===== src/rtl/in_service_controller.sv =====
// In-service register and INTA acknowledge sequencer for an 8259-style interrupt controller.
// Tracks ISR bits, drives the two-pulse INTA handshake, handles EOI/AEOI and priority rotation.
module in_service_controller (
  input  logic       clock,
  input  logic       reset,
  input  logic [7:0] interrupt,
  input  logic       inta_pulse,
  input  logic [4:0] vector_base,
  input  logic       auto_eoi,
  input  logic       auto_rotate,
  input  logic       eoi_strobe,
  input  logic       eoi_specific,
  input  logic       eoi_rotate,
  input  logic [2:0] eoi_level,
  input  logic       set_priority_strobe,
  input  logic [2:0] set_priority_level,
  output logic       int_out,
  output logic [7:0] in_service_register,
  output logic [2:0] priority_rotate,
  output logic [7:0] clear_irr,
  output logic [7:0] vector_out,
  output logic       vector_valid
);

  typedef enum logic [0:0] {IDLE, WAIT_ACK2} state_t;

  state_t     state_q, state_d;
  logic [2:0] level_q, level_d;
  logic       spurious_q, spurious_d;
  logic [7:0] isr_q, isr_d;
  logic [2:0] rot_q, rot_d;
  logic       int_out_q, int_out_d;
  logic [7:0] clear_irr_q, clear_irr_d;
  logic [7:0] vector_q, vector_d;
  logic       vector_valid_q, vector_valid_d;

  logic [7:0] isr_set, isr_clr;
  logic [2:0] req_level;
  logic       aeoi_rot_en, eoi_rot_en;
  logic [2:0] aeoi_rot_lvl, eoi_rot_lvl;
  logic       ns_found;
  logic [2:0] ns_level, scan_idx;

  always_comb begin
    state_d        = state_q;
    level_d        = level_q;
    spurious_d     = spurious_q;
    vector_d       = vector_q;
    vector_valid_d = 1'b0;
    clear_irr_d    = '0;
    rot_d          = rot_q;
    isr_set        = '0;
    isr_clr        = '0;
    req_level      = '0;
    aeoi_rot_en    = 1'b0;
    aeoi_rot_lvl   = '0;
    eoi_rot_en     = 1'b0;
    eoi_rot_lvl    = '0;
    ns_found       = 1'b0;
    ns_level       = '0;
    scan_idx       = '0;

    // Lowest set index wins if the resolver ever hands over more than one bit.
    for (int unsigned i = 0; i < 8; i++) begin
      if (interrupt[3'(7 - i)]) req_level = 3'(7 - i);
    end

    unique case (state_q)
      IDLE: begin
        if (inta_pulse) begin
          state_d = WAIT_ACK2;
          if (interrupt != '0) begin
            level_d            = req_level;
            spurious_d         = 1'b0;
            isr_set[req_level] = 1'b1;
            clear_irr_d        = isr_set;
          end else begin
            level_d    = 3'd7;
            spurious_d = 1'b1;
          end
        end
      end
      WAIT_ACK2: begin
        if (inta_pulse) begin
          state_d        = IDLE;
          vector_d       = {vector_base, level_q};
          vector_valid_d = 1'b1;
          if (auto_eoi && !spurious_q) begin
            isr_clr[level_q] = 1'b1;
            aeoi_rot_en      = auto_rotate;
            aeoi_rot_lvl     = level_q + 3'd1;
          end
        end
      end
      default: state_d = IDLE;
    endcase

    // Non-specific EOI: first set ISR bit starting at the current highest-priority level.
    for (int unsigned k = 0; k < 8; k++) begin
      scan_idx = rot_q + 3'(k);
      if (!ns_found && isr_q[scan_idx]) begin
        ns_found = 1'b1;
        ns_level = scan_idx;
      end
    end

    if (eoi_strobe) begin
      if (eoi_specific) begin
        isr_clr[eoi_level] = 1'b1;
        eoi_rot_en         = eoi_rotate;
        eoi_rot_lvl        = eoi_level + 3'd1;
      end else if (ns_found) begin
        isr_clr[ns_level] = 1'b1;
        eoi_rot_en        = eoi_rotate;
        eoi_rot_lvl       = ns_level + 3'd1;
      end
    end

    if (set_priority_strobe) begin
      rot_d = set_priority_level + 3'd1;
    end else if (eoi_rot_en) begin
      rot_d = eoi_rot_lvl;
    end else if (aeoi_rot_en) begin
      rot_d = aeoi_rot_lvl;
    end

    isr_d     = (isr_q & ~isr_clr) | isr_set;
    int_out_d = (state_d == IDLE) && (interrupt != '0);
  end

  always_ff @(posedge clock) begin
    if (reset) begin
      state_q        <= IDLE;
      level_q        <= '0;
      spurious_q     <= 1'b0;
      isr_q          <= '0;
      rot_q          <= '0;
      int_out_q      <= 1'b0;
      clear_irr_q    <= '0;
      vector_q       <= '0;
      vector_valid_q <= 1'b0;
    end else begin
      state_q        <= state_d;
      level_q        <= level_d;
      spurious_q     <= spurious_d;
      isr_q          <= isr_d;
      rot_q          <= rot_d;
      int_out_q      <= int_out_d;
      clear_irr_q    <= clear_irr_d;
      vector_q       <= vector_d;
      vector_valid_q <= vector_valid_d;
    end
  end

  assign int_out             = int_out_q;
  assign in_service_register = isr_q;
  assign priority_rotate     = rot_q;
  assign clear_irr           = clear_irr_q;
  assign vector_out          = vector_q;
  assign vector_valid        = vector_valid_q;

endmodule


===== config.mk =====
export PLATFORM = asap7
export DESIGN_NAME = in_service_controller
export DESIGN_NICKNAME = d
export VERILOG_FILES = /design/src/rtl/in_service_controller.sv
export SDC_FILE = /design/constraint.sdc
export NUM_CORES = 1
export LEC_CHECK = 0
export BUFFER_PORTS_ARGS = -buffer_cell BUFx2_ASAP7_75t_R
export CORE_MARGIN = 2
export CORE_UTILIZATION = 60
export CORNER = WC
export CTS_BUF_LIST = BUFx16f_ASAP7_75t_R
export DETAILED_ROUTE_END_ITERATION = 7
export PLACE_DENSITY = 0.9
export SLEW_MARGIN = 15
export SYNTH_ARGS = -nofsm -noshare
export SYNTH_HDL_FRONTEND = slang
export SYNTH_SLANG_ARGS = --single-unit
export TNS_END_PERCENT = 100

===== constraint.sdc =====
# times in ps, capacitances in fF
create_clock -name clock -period 960 [get_ports clock]
set_clock_uncertainty 15 [all_clocks]
set_input_delay 0 -clock clock [delete_from_list [all_inputs] [get_ports clock]]
set_output_delay 0 -clock clock [all_outputs]
set_load 2 [all_outputs]

==> results of run 1 <==
==> synthesized netlist by cell type (3+ instances only) <==
cell | n | area [sq um]
AO21x1 | 22 | 1.92
AO32x1 | 9 | 1.05
OR4x1 | 6 | 0.612
OR3x1 | 22 | 1.92
OA21x2 | 12 | 1.22
OA211x2 | 31 | 3.62
DFFHQNx1 | 34 | 9.91
INVx1 | 48 | 2.10
BUFx3 | 5 | 0.437
BUFx6f | 3 | 0.437
NOR2x1 | 16 | 1.40
XOR2x2 | 3 | 0.481
OR2x2 | 8 | 0.700
AND4x1 | 9 | 0.919
OAI21x1 | 8 | 0.933
AND3x1 | 18 | 1.57
XNOR2x2 | 8 | 1.28
AND2x2 | 27 | 2.36
BUFx2 | 22 | 1.60
AO22x1 | 5 | 0.656
AOI211x1 | 6 | 1.05
AOI22x1 | 4 | 0.583
NAND2x1 | 24 | 2.10
AOI221x1 | 7 | 1.43
AO221x1 | 4 | 0.583
==> tightest hold or removal path: cells and delay by family <==
family / cells / cell delay [ps]
buf+inv: 2 / 57
simple gates: 1 / 33
==> cells by family after synthesis <==
logic type	after synthesis
compound gates	115
xor+xnor	11
simple gates	134
flops	34
buf+inv	80
==> per-stage QoR <==
stage | worst slack (ps) | hold slack (ps) | total power (W) | util [%]
6_report | 169 | 3.18 | 0.000140 | 72.2
5_1_grt | 149 | 3.02 | 0.000143 | 72.2
4_1_cts | 178 | 0.101 | 0.000139 | 72.2
3_5_place_dp | 172 | 30.6 | 0.0000958 | 68.0
3_3_place_gp | 178 | 29.9 | 0.0000952 | 68.0
2_1_floorplan | 284 | -9.46 | 0.0000896 | -
==> worst max-delay path by stage <==
stage	end	slack, ps	cells after the start
after CTS	priority_rotate[1]	178	10
after floorplan	priority_rotate[1]	284	12
after global routing	priority_rotate[1]	149	10
final	priority_rotate[1]	169	10
after detailed placement	priority_rotate[1]	172	10
after global placement	priority_rotate[1]	178	10
==> registers in the layout, indices dropped and copies added, names as in the netlist <==
signal / count
level_q: 3
int_out: 1
clear_irr: 8
vector_out: 8
state_q: 1
spurious_q: 1
vector_valid: 1
priority_rotate: 3
in_service_register: 8
==> power by group through the flow <==
stage	clock network (W)	logic, W	registers, W
6_report	0.0000429	0.0000583	0.0000385
5_1_grt	0.0000442	0.0000605	0.0000387
4_1_cts	0.0000430	0.0000576	0.0000385
3_5_place_dp	0	0.0000566	0.0000392
3_3_place_gp	0	0.0000561	0.0000392
2_1_floorplan	0	0.0000518	0.0000378
==> cell type report <==
| type | count | share of cell area [%] |
|---|---|---|
| timing repair buffer | 72 | 10.7 |
| tap | 60 | 3.58 |
| clock buffer | 5 | 3.28 |
| clock inverter | 3 | 0.387 |
| sequential | 34 | 20.3 |
| inverter | 49 | 4.41 |
| multi-input combinational | 260 | 57.4 |
==> routing by layer <==
layer	wire (microns)	up-vias
M1	-	1423
M3	527	332
M7	0	-
M4	142	50
M6	0	0
M2	310	1895
M5	41	0
==> what timing repair did <==
item,4_1_cts,5_1_grt
hold endpoints to repair,15,0
setup buffers,0,0
hold buffers,14,0
==> run_results.csv, run 1 <==
group,metric,value,unit
place,dpl.cell_count,461,
sta,max_slew_margin,25.4,%
logic_synthesis,synthesis.area,42.9,sq um
routing,dr.first_iter.drc_count,122,
global_route,overflow,0,
logic_synthesis,synth_comb_area_leader,"compound AO/OA/AOI/OAI gates",
critical_path,reg2reg_setup_slack,169,ps
finish,layout.area.seq,9.91,sq um
critical_path,path_buf_inv,1,
logic_synthesis,yosys_most_used_dff,"DFFHQNx1",
critical_path,reg2reg_from,"priority_rotate[0]",
run,drv_cap,0,
global_route,globalRoutem2Util,15.7,%
finish,design_area,48.9,sq um
critical_path,rr_worst_depth,10,
clock_tree,cts.sink_count,34,
logic_synthesis,synthesis.instances,374,
clock_tree,tritoncts,"built",
sta,clock.fmax,1260,MHz
finish,syn2layout_area_growth,14.1,%
clock_tree,cts_htree_levels,2,
logic_synthesis,synth-seq-area-share,23.1,%
finish,layout.filler_cells,329,
logic_synthesis,simple_gate_portion_of_the_synthesized_area,28.4,%
pwr,share_seq_of_total_power,27.6,%
floorplan,core.rowCount,30,
routing,routed_wire_length_per_instance,2.11,microns
floorplan,design.die.area,155,sq um
sta,final_period_minus_worst_setup_slack,791,ps
routing,drt-total-wl,1020,microns
critical_path,critPathArrivalTime,812,ps
floorplan,die_x_extent,12.5,microns
clock_tree,cts_max_path_buffers,2,
finish,drive_above_1_share,41.1,%
sta,finalMaxSlewViolations,0,
finish,antenna_cells_inserted,0,
critical_path,slowest_stage,"DFFHQNx1",
global_route,grt_start_max_net_pins,19,
floorplan,floorplan.die.height,12.5,microns
pwr,p_sw_share,33.8,%
critical_path,crit_path_max_incr_delay,162,ps
logic_synthesis,ys_ff_latch,34,
critical_path,cpLargestDelayFamily,"compound AO/OA/AOI/OAI gates",
sta,portion_of_the_clock_cycle_consumed_by_the_worst_path_in_the_final_layout,82.4,%
sta,max_slew.worst_pin.slew,239,ps
min_path,hold_path_depth,3,
finish,layout.cells.most_common,"BUFx2",
critical_path,cp_cell_sequence,"INVx2 -> OA211x2 -> OR3x1 -> AO222x2 -> OR5x1 -> OAI21x1 -> AND3x1 -> OR3x1 -> AO21x1 -> AO32x1",
clock_tree,clk_transition_reported_paths,14,ps
logic_synthesis,async_reset_ff_share,0,%
finish,most_frequent_cells_in_the_layout,"BUFx2 (72), INVx1 (48), DFFHQNx1 (34)",
critical_path,critical_path.most_common_cell,"OR3x1",
routing,detailroute.via_count,3700,
critical_path,critical_path_peak_fanout,18,
pwr,switchingPower,0.0000472,W
global_route,grt.m3_usage,17.3,%
routing,drt_pre_antenna_iters,4,
clock_tree,cts_buffers,5,
critical_path,worst_setup_path_startpoint,"priority_rotate[0]",
logic_synthesis,yosysWarningCount,1,
place,dpl-instance-area,46.1,sq um
status,outcome,"finished clean",
min_path,hold-path-endpoint,"clear_irr[0]",
pwr,worst_ir_drop_vdd,1.09,mV
pwr,p_per_area,2860,nW/um^2
sta,final_hold_viol_count,0,
routing,drt-vias-per-instance,7.66,
clock_tree,cts_repair_resize_count,0,
clock_tree,worstSkewPairLatency,54,ps
sta,report.final.setup_viol,0,
critical_path,setup.worst_path.end_class,"flip-flop",
finish,final_cell_count_no_fill,483,
critical_path,setup.worst_path.start_class,"flip-flop",
critical_path,worst-setup-path-type,"reg2reg",
clock_tree,cts_root_buffer,"BUFx16f",
floorplan,initial_utilization,63.2,%
global_route,global_routing_usage_on_m4,3.04,%
global_route,number_of_global_route_vias_before_repair,3306,
sta,timing.setup.tns,0,ps
routing,detail_route.drc_violations,0,
min_path,worstHoldStart,"interrupt[0]",
pwr,p_clk_share,30.7,%
pwr,internal_power,0.0000920,W
place,dp.final_hpwl,790,microns
pwr,power.combinational.fraction,41.7,%
critical_path,crit-reg2reg-capture,"priority_rotate[1]",
min_path,hold_class,"in2reg",
pwr,static-leakage-power,603,nW
routing,detail-route-antenna-nets,0,
floorplan,boundaryPins,57,
sta,rsz0062_at_grt,"false",
critical_path,crit_required,980,ps
finish,final_net_count,450,
place,place.gp.congestion,0.639,
global_route,global_route.peak_usage_layer,"M3",
logic_synthesis,synthXorXnorAreaFrac,4.11,%
place,port_buffers,56,
floorplan,core,67.8,sq um
logic_synthesis,adder_and_majority_cell_fraction_of_the_synthesized_area,0,%
logic_synthesis,postSynthNetCount,402,
global_route,total_grt_usage,7.95,%
logic_synthesis,postSynthAreaPerCell,0.115,sq um
global_route,grt_pass1_wl,1610,microns
logic_synthesis,synth_cell_types,36,
finish,multi_input_area,28.1,sq um
logic_synthesis,synth-compound-area-share,32.9,%
(Power assumes the default switching activity.)
==> run 2: changes to the inputs <==
- CORE_UTILIZATION: 60 -> 58
- PLACE_DENSITY: 0.9 -> 0.88
- clock period: 960 -> 800 ps (I/O delays scaled with it)
==> run_results.csv, run 2 (synthesized netlist as in run 1, its figures left out) <==
group,metric,value,unit
sta,portion_of_the_clock_cycle_consumed_by_the_worst_path_in_the_final_layout,92.2,%
pwr,worst_ir_drop_vdd,1.25,mV
floorplan,floorplan.die.height,12.6,microns
routing,detailroute.via_count,3798,
sta,finalMaxSlewViolations,0,
clock_tree,cts_htree_levels,2,
routing,detail_route.drc_violations,0,
routing,drt-vias-per-instance,7.77,
routing,drt-total-wl,1060,microns
pwr,switchingPower,0.0000575,W
clock_tree,cts_repair_resize_count,0,
critical_path,crit_required,820,ps
critical_path,setup.worst_path.start_class,"flip-flop",
critical_path,critical_path.most_common_cell,"OR3x1",
clock_tree,tritoncts,"built",
floorplan,core.rowCount,31,
global_route,overflow,0,
sta,max_slew.worst_pin.slew,140,ps
clock_tree,cts_root_buffer,"BUFx16f",
finish,layout.cells.most_common,"BUFx2",
pwr,p_sw_share,34.1,%
place,dpl.cell_count,466,
finish,final_net_count,454,
pwr,p_per_area,3420,nW/um^2
finish,syn2layout_area_growth,15.0,%
critical_path,path_buf_inv,1,
clock_tree,clk_transition_reported_paths,14,ps
global_route,total_grt_usage,7.72,%
finish,drive_above_1_share,41.7,%
critical_path,cp_cell_sequence,"BUFx5 -> NAND2x1 -> OA211x2 -> OR3x1 -> AO222x2 -> OR5x1 -> OAI21x1 -> AND3x1 -> OR3x1 -> AO21x1 -> AO32x1",
clock_tree,cts.sink_count,34,
clock_tree,worstSkewPairLatency,55,ps
critical_path,slowest_stage,"DFFHQNx1",
pwr,share_seq_of_total_power,26.9,%
floorplan,core,71.4,sq um
routing,dr.first_iter.drc_count,123,
critical_path,setup.worst_path.end_class,"flip-flop",
floorplan,die_x_extent,12.6,microns
run,drv_cap,0,
floorplan,boundaryPins,57,
global_route,number_of_global_route_vias_before_repair,3487,
routing,drt_pre_antenna_iters,4,
critical_path,critPathArrivalTime,757,ps
pwr,static-leakage-power,610,nW
place,port_buffers,56,
floorplan,design.die.area,159,sq um
pwr,power.combinational.fraction,42.5,%
finish,antenna_cells_inserted,0,
critical_path,crit_path_max_incr_delay,99,ps
min_path,hold_class,"in2reg",
sta,timing.setup.tns,0,ps
clock_tree,cts_buffers,5,
global_route,grt_pass1_wl,1670,microns
place,place.gp.congestion,0.609,
pwr,p_clk_share,30.6,%
routing,detail-route-antenna-nets,0,
clock_tree,ctsHoldBuffers,15,
sta,final_period_minus_worst_setup_slack,738,ps
status,outcome,"finished clean",
sta,max_slew_margin,56.3,%
routing,routed_wire_length_per_instance,2.16,microns
floorplan,initial_utilization,60.0,%
pwr,internal_power,0.000111,W
global_route,grt_start_max_net_pins,31,
finish,most_frequent_cells_in_the_layout,"BUFx2 (75), INVx1 (48), DFFHQNx1 (34)",
finish,final_cell_count_no_fill,489,
finish,layout.filler_cells,338,
critical_path,worst-setup-path-type,"reg2reg",
place,dp.final_hpwl,813,microns
clock_tree,cts_setup_buffers,0,
sta,final_hold_viol_count,0,
critical_path,critical_path_peak_fanout,30,
sta,clock.fmax,1360,MHz
critical_path,cpLargestDelayFamily,"simple AND/OR/NAND/NOR gates",
sta,report.final.setup_viol,0,
clock_tree,cts_max_path_buffers,2,
sta,rsz0062_at_grt,"false",
run 2: per-layer routing:
metal | global-route usage, % | wire length [microns]
M3 | 17.8 | 567
M6 | 0 | 0
M7 | 0 | 0
M5 | 1.76 | 34
M2 | 14.4 | 329
M4 | 2.92 | 126
run 2: metrics by stage:
stage               power (W)  instance area (sq um)  utilization (%)  hold slack (ps)  worst slack (ps)
global route         0.000173                   49.3             69.1             3.21              43.6
CTS                  0.000167                   49.3             69.1             2.82              70.4
global placement     0.000115                   46.4             65.0             28.5              84.1
detailed placement   0.000115                   46.4             65.0             28.2              65.2
finish               0.000169                   49.3             69.1             4.14              62.5
floorplan            0.000107                   42.9                -            -9.46               124
run 2: path summary, 6_finish.rpt:
kind / startpoint / to / slack, ps / depth (start not counted)
worst max-delay path: priority_rotate[1] / priority_rotate[1] / 62 / 11
worst min-delay path: eoi_strobe / in_service_register[3] / 4 / 3
worst max register to register: priority_rotate[1] / priority_rotate[1] / 62 / 11
worst min register to register: spurious_q / spurious_q / 76 / 1
run 2: power by group through the flow:
stage / Clock (W) / Sequential, W / Combinational (W)
after floorplan: 0 / 0.0000453 / 0.0000621
after global placement: 0 / 0.0000462 / 0.0000683
after detailed placement: 0 / 0.0000463 / 0.0000692
after CTS: 0.0000515 / 0.0000454 / 0.0000706
after global routing: 0.0000532 / 0.0000455 / 0.0000740
final: 0.0000516 / 0.0000454 / 0.0000717
run 2: layout make-up:
cell class | count | area [sq um] | share of cell area [%]
sequential | 34 | 9.91 | 20.1
clock inverter | 3 | 0.190 | 0.384
tap | 62 | 1.81 | 3.67
timing repair buffer | 76 | 5.58 | 11.3
multi-input combinational | 260 | 28.1 | 56.9
inverter | 49 | 2.16 | 4.37
clock buffer | 5 | 1.60 | 3.25
run 2: worst register-to-register path: cells and delay by family, from the launching register on:
kind	cells	stage delay [ps]
and+or+nand+nor	5	271
AOI/OAI and AO/OA	5	258
DFF	1	99
buffers and inverters	1	75
==> run 3: changes to the inputs <==
--- a/config.mk
+++ b/config.mk
@@ -12,4 +12,5 @@
 export CTS_BUF_LIST = BUFx16f_ASAP7_75t_R
 export DETAILED_ROUTE_END_ITERATION = 7
+export MAX_ROUTING_LAYER = M5
 export PLACE_DENSITY = 0.88
 export SLEW_MARGIN = 15
--- a/constraint.sdc
+++ b/constraint.sdc
@@ -4,3 +4,3 @@
 set_input_delay 0 -clock clock [delete_from_list [all_inputs] [get_ports clock]]
 set_output_delay 0 -clock clock [all_outputs]
-set_load 2 [all_outputs]
+set_load 0.5 [all_outputs]
==> run_results.csv, run 3 (synthesized netlist as in run 1, its figures left out) <==
group,metric,value,unit
floorplan,floorplan.die.height,12.6,microns
clock_tree,worstSkewPairLatency,55,ps
critical_path,cp_cell_sequence,"BUFx5 -> NAND2x1 -> OA211x2 -> OR3x1 -> AO222x2 -> OR5x1 -> OAI21x1 -> AND3x1 -> OR3x1 -> AO21x1 -> AO32x1",
routing,routed_wire_length_per_instance,2.09,microns
floorplan,core.rowCount,31,
status,outcome,"finished clean",
routing,drt_pre_antenna_iters,4,
critical_path,setup.worst_path.end_class,"flip-flop",
place,dpl.cell_count,466,
critical_path,critical_path.most_common_cell,"OR3x1",
finish,final_net_count,454,
sta,portion_of_the_clock_cycle_consumed_by_the_worst_path_in_the_final_layout,91.5,%
critical_path,cpLargestDelayFamily,"simple AND/OR/NAND/NOR gates",
clock_tree,ctsHoldBuffers,15,
sta,final_period_minus_worst_setup_slack,732,ps
routing,detail_route.drc_violations,0,
clock_tree,clk_transition_reported_paths,14,ps
floorplan,initial_utilization,60.0,%
clock_tree,cts.sink_count,34,
clock_tree,cts_htree_levels,2,
global_route,number_of_global_route_vias_before_repair,3420,
critical_path,worst-setup-path-type,"reg2reg",
pwr,worst_ir_drop_vdd,1.77,mV
clock_tree,tritoncts,"built",
routing,dr.first_iter.drc_count,178,
global_route,grt_start_max_net_pins,31,
sta,finalMaxSlewViolations,0,
sta,max_slew.worst_pin.slew,138,ps
clock_tree,cts_repair_resize_count,0,
place,dp.final_hpwl,796,microns
sta,timing.setup.tns,0,ps
place,place.gp.congestion,0.692,
global_route,grt_pass1_wl,1620,microns
critical_path,crit_required,821,ps
critical_path,crit_path_max_incr_delay,98,ps
finish,syn2layout_area_growth,15.2,%
critical_path,critical_path_peak_fanout,30,
finish,antenna_cells_inserted,0,
critical_path,slowest_stage,"DFFHQNx1",
sta,report.final.setup_viol,0,
finish,final_cell_count_no_fill,489,
finish,layout.cells.most_common,"BUFx2",
global_route,overflow,0,
sta,max_slew_margin,56.9,%
clock_tree,cts_buffers,5,
run,drv_cap,0,
critical_path,critPathArrivalTime,753,ps
routing,detail-route-antenna-nets,0,
floorplan,boundaryPins,57,
sta,clock.fmax,1370,MHz
sta,final_hold_viol_count,0,
place,port_buffers,56,
routing,drt-vias-per-instance,7.51,
floorplan,core,71.4,sq um
sta,rsz0062_at_grt,"false",
clock_tree,cts_root_buffer,"BUFx16f",
routing,drt-total-wl,1020,microns
floorplan,design.die.area,159,sq um
critical_path,path_buf_inv,1,
critical_path,setup.worst_path.start_class,"flip-flop",
pwr,p_per_area,3420,nW/um^2
finish,most_frequent_cells_in_the_layout,"BUFx2 (75), INVx1 (48), DFFHQNx1 (34)",
min_path,hold_class,"in2reg",
floorplan,die_x_extent,12.6,microns
global_route,total_grt_usage,9.76,%
finish,drive_above_1_share,41.7,%
clock_tree,cts_max_path_buffers,2,
clock_tree,cts_setup_buffers,0,
pwr,fin_total_pwr,0.000169,W
routing,detailroute.via_count,3671,
pwr,static-leakage-power,612,nW
-- run 3: changes by cell type in the layout (fill, tap and decap cells not counted) --
cell	before	now
INVx2	3	1
INVx3	1	2
INVx5	0	1
-- run 3: through the flow --
stage	area [sq um]	utilization, %	hold slack, ps	setup slack, ps
6_report	49.4	69.2	1.68	68.0
5_1_grt	49.4	69.2	3.13	50.5
4_1_cts	49.4	69.2	0.454	75.7
3_5_place_dp	46.4	65.0	28.2	71.4
3_3_place_gp	46.4	65.0	28.6	82.8
2_1_floorplan	42.9	-	-9.46	124
-- run 3: tightest hold or removal path, cell delays in order --
cell	delay, ps
BUFx2	34
AOI211x1	26
AO32x1	30
-- run 3: power breakdown --
group	switching [W]	internal, W	leakage [nW]
registers	0.00000209	0.0000432	89.9
clock network	0.0000180	0.0000351	39.3
logic	0.0000372	0.0000328	483
-- run 3: worst paths after layout --
| kind | from | to | slack [ps] | cells past startpoint |
|---|---|---|---|---|
| hold reg to reg | spurious_q | spurious_q | 77 | 1 |
| setup reg to reg | priority_rotate[1] | priority_rotate[1] | 68 | 11 |
| setup / recovery | priority_rotate[1] | priority_rotate[1] | 68 | 11 |
| hold / removal | set_priority_strobe | priority_rotate[1] | 2 | 3 |
-- run 3: routing by layer --
metal / track usage, % / vias to the layer above / share of wire [%] / wire, microns
M7: - / - / 0 / 0
M6: - / 0 / 0 / 0
M5: 2.41 / 0 / 4.7 / 48
M4: 2.77 / 52 / 11 / 117
M3: 16.7 / 280 / 52 / 534
M2: 14.2 / 1908 / 32 / 322
M1: - / 1431 / - / -
-- run 3: cell type report --
| class | count | area, sq um |
|---|---|---|
| Tap cell | 62 | 1.81 |
| Timing Repair Buffer | 76 | 5.58 |
| Multi-Input combinational cell | 260 | 28.1 |
| Fill cell | 341 | 22.0 |
| Clock inverter | 3 | 0.248 |
| Inverter | 49 | 2.16 |
| Clock buffer | 5 | 1.60 |
| Sequential cell | 34 | 9.91 |
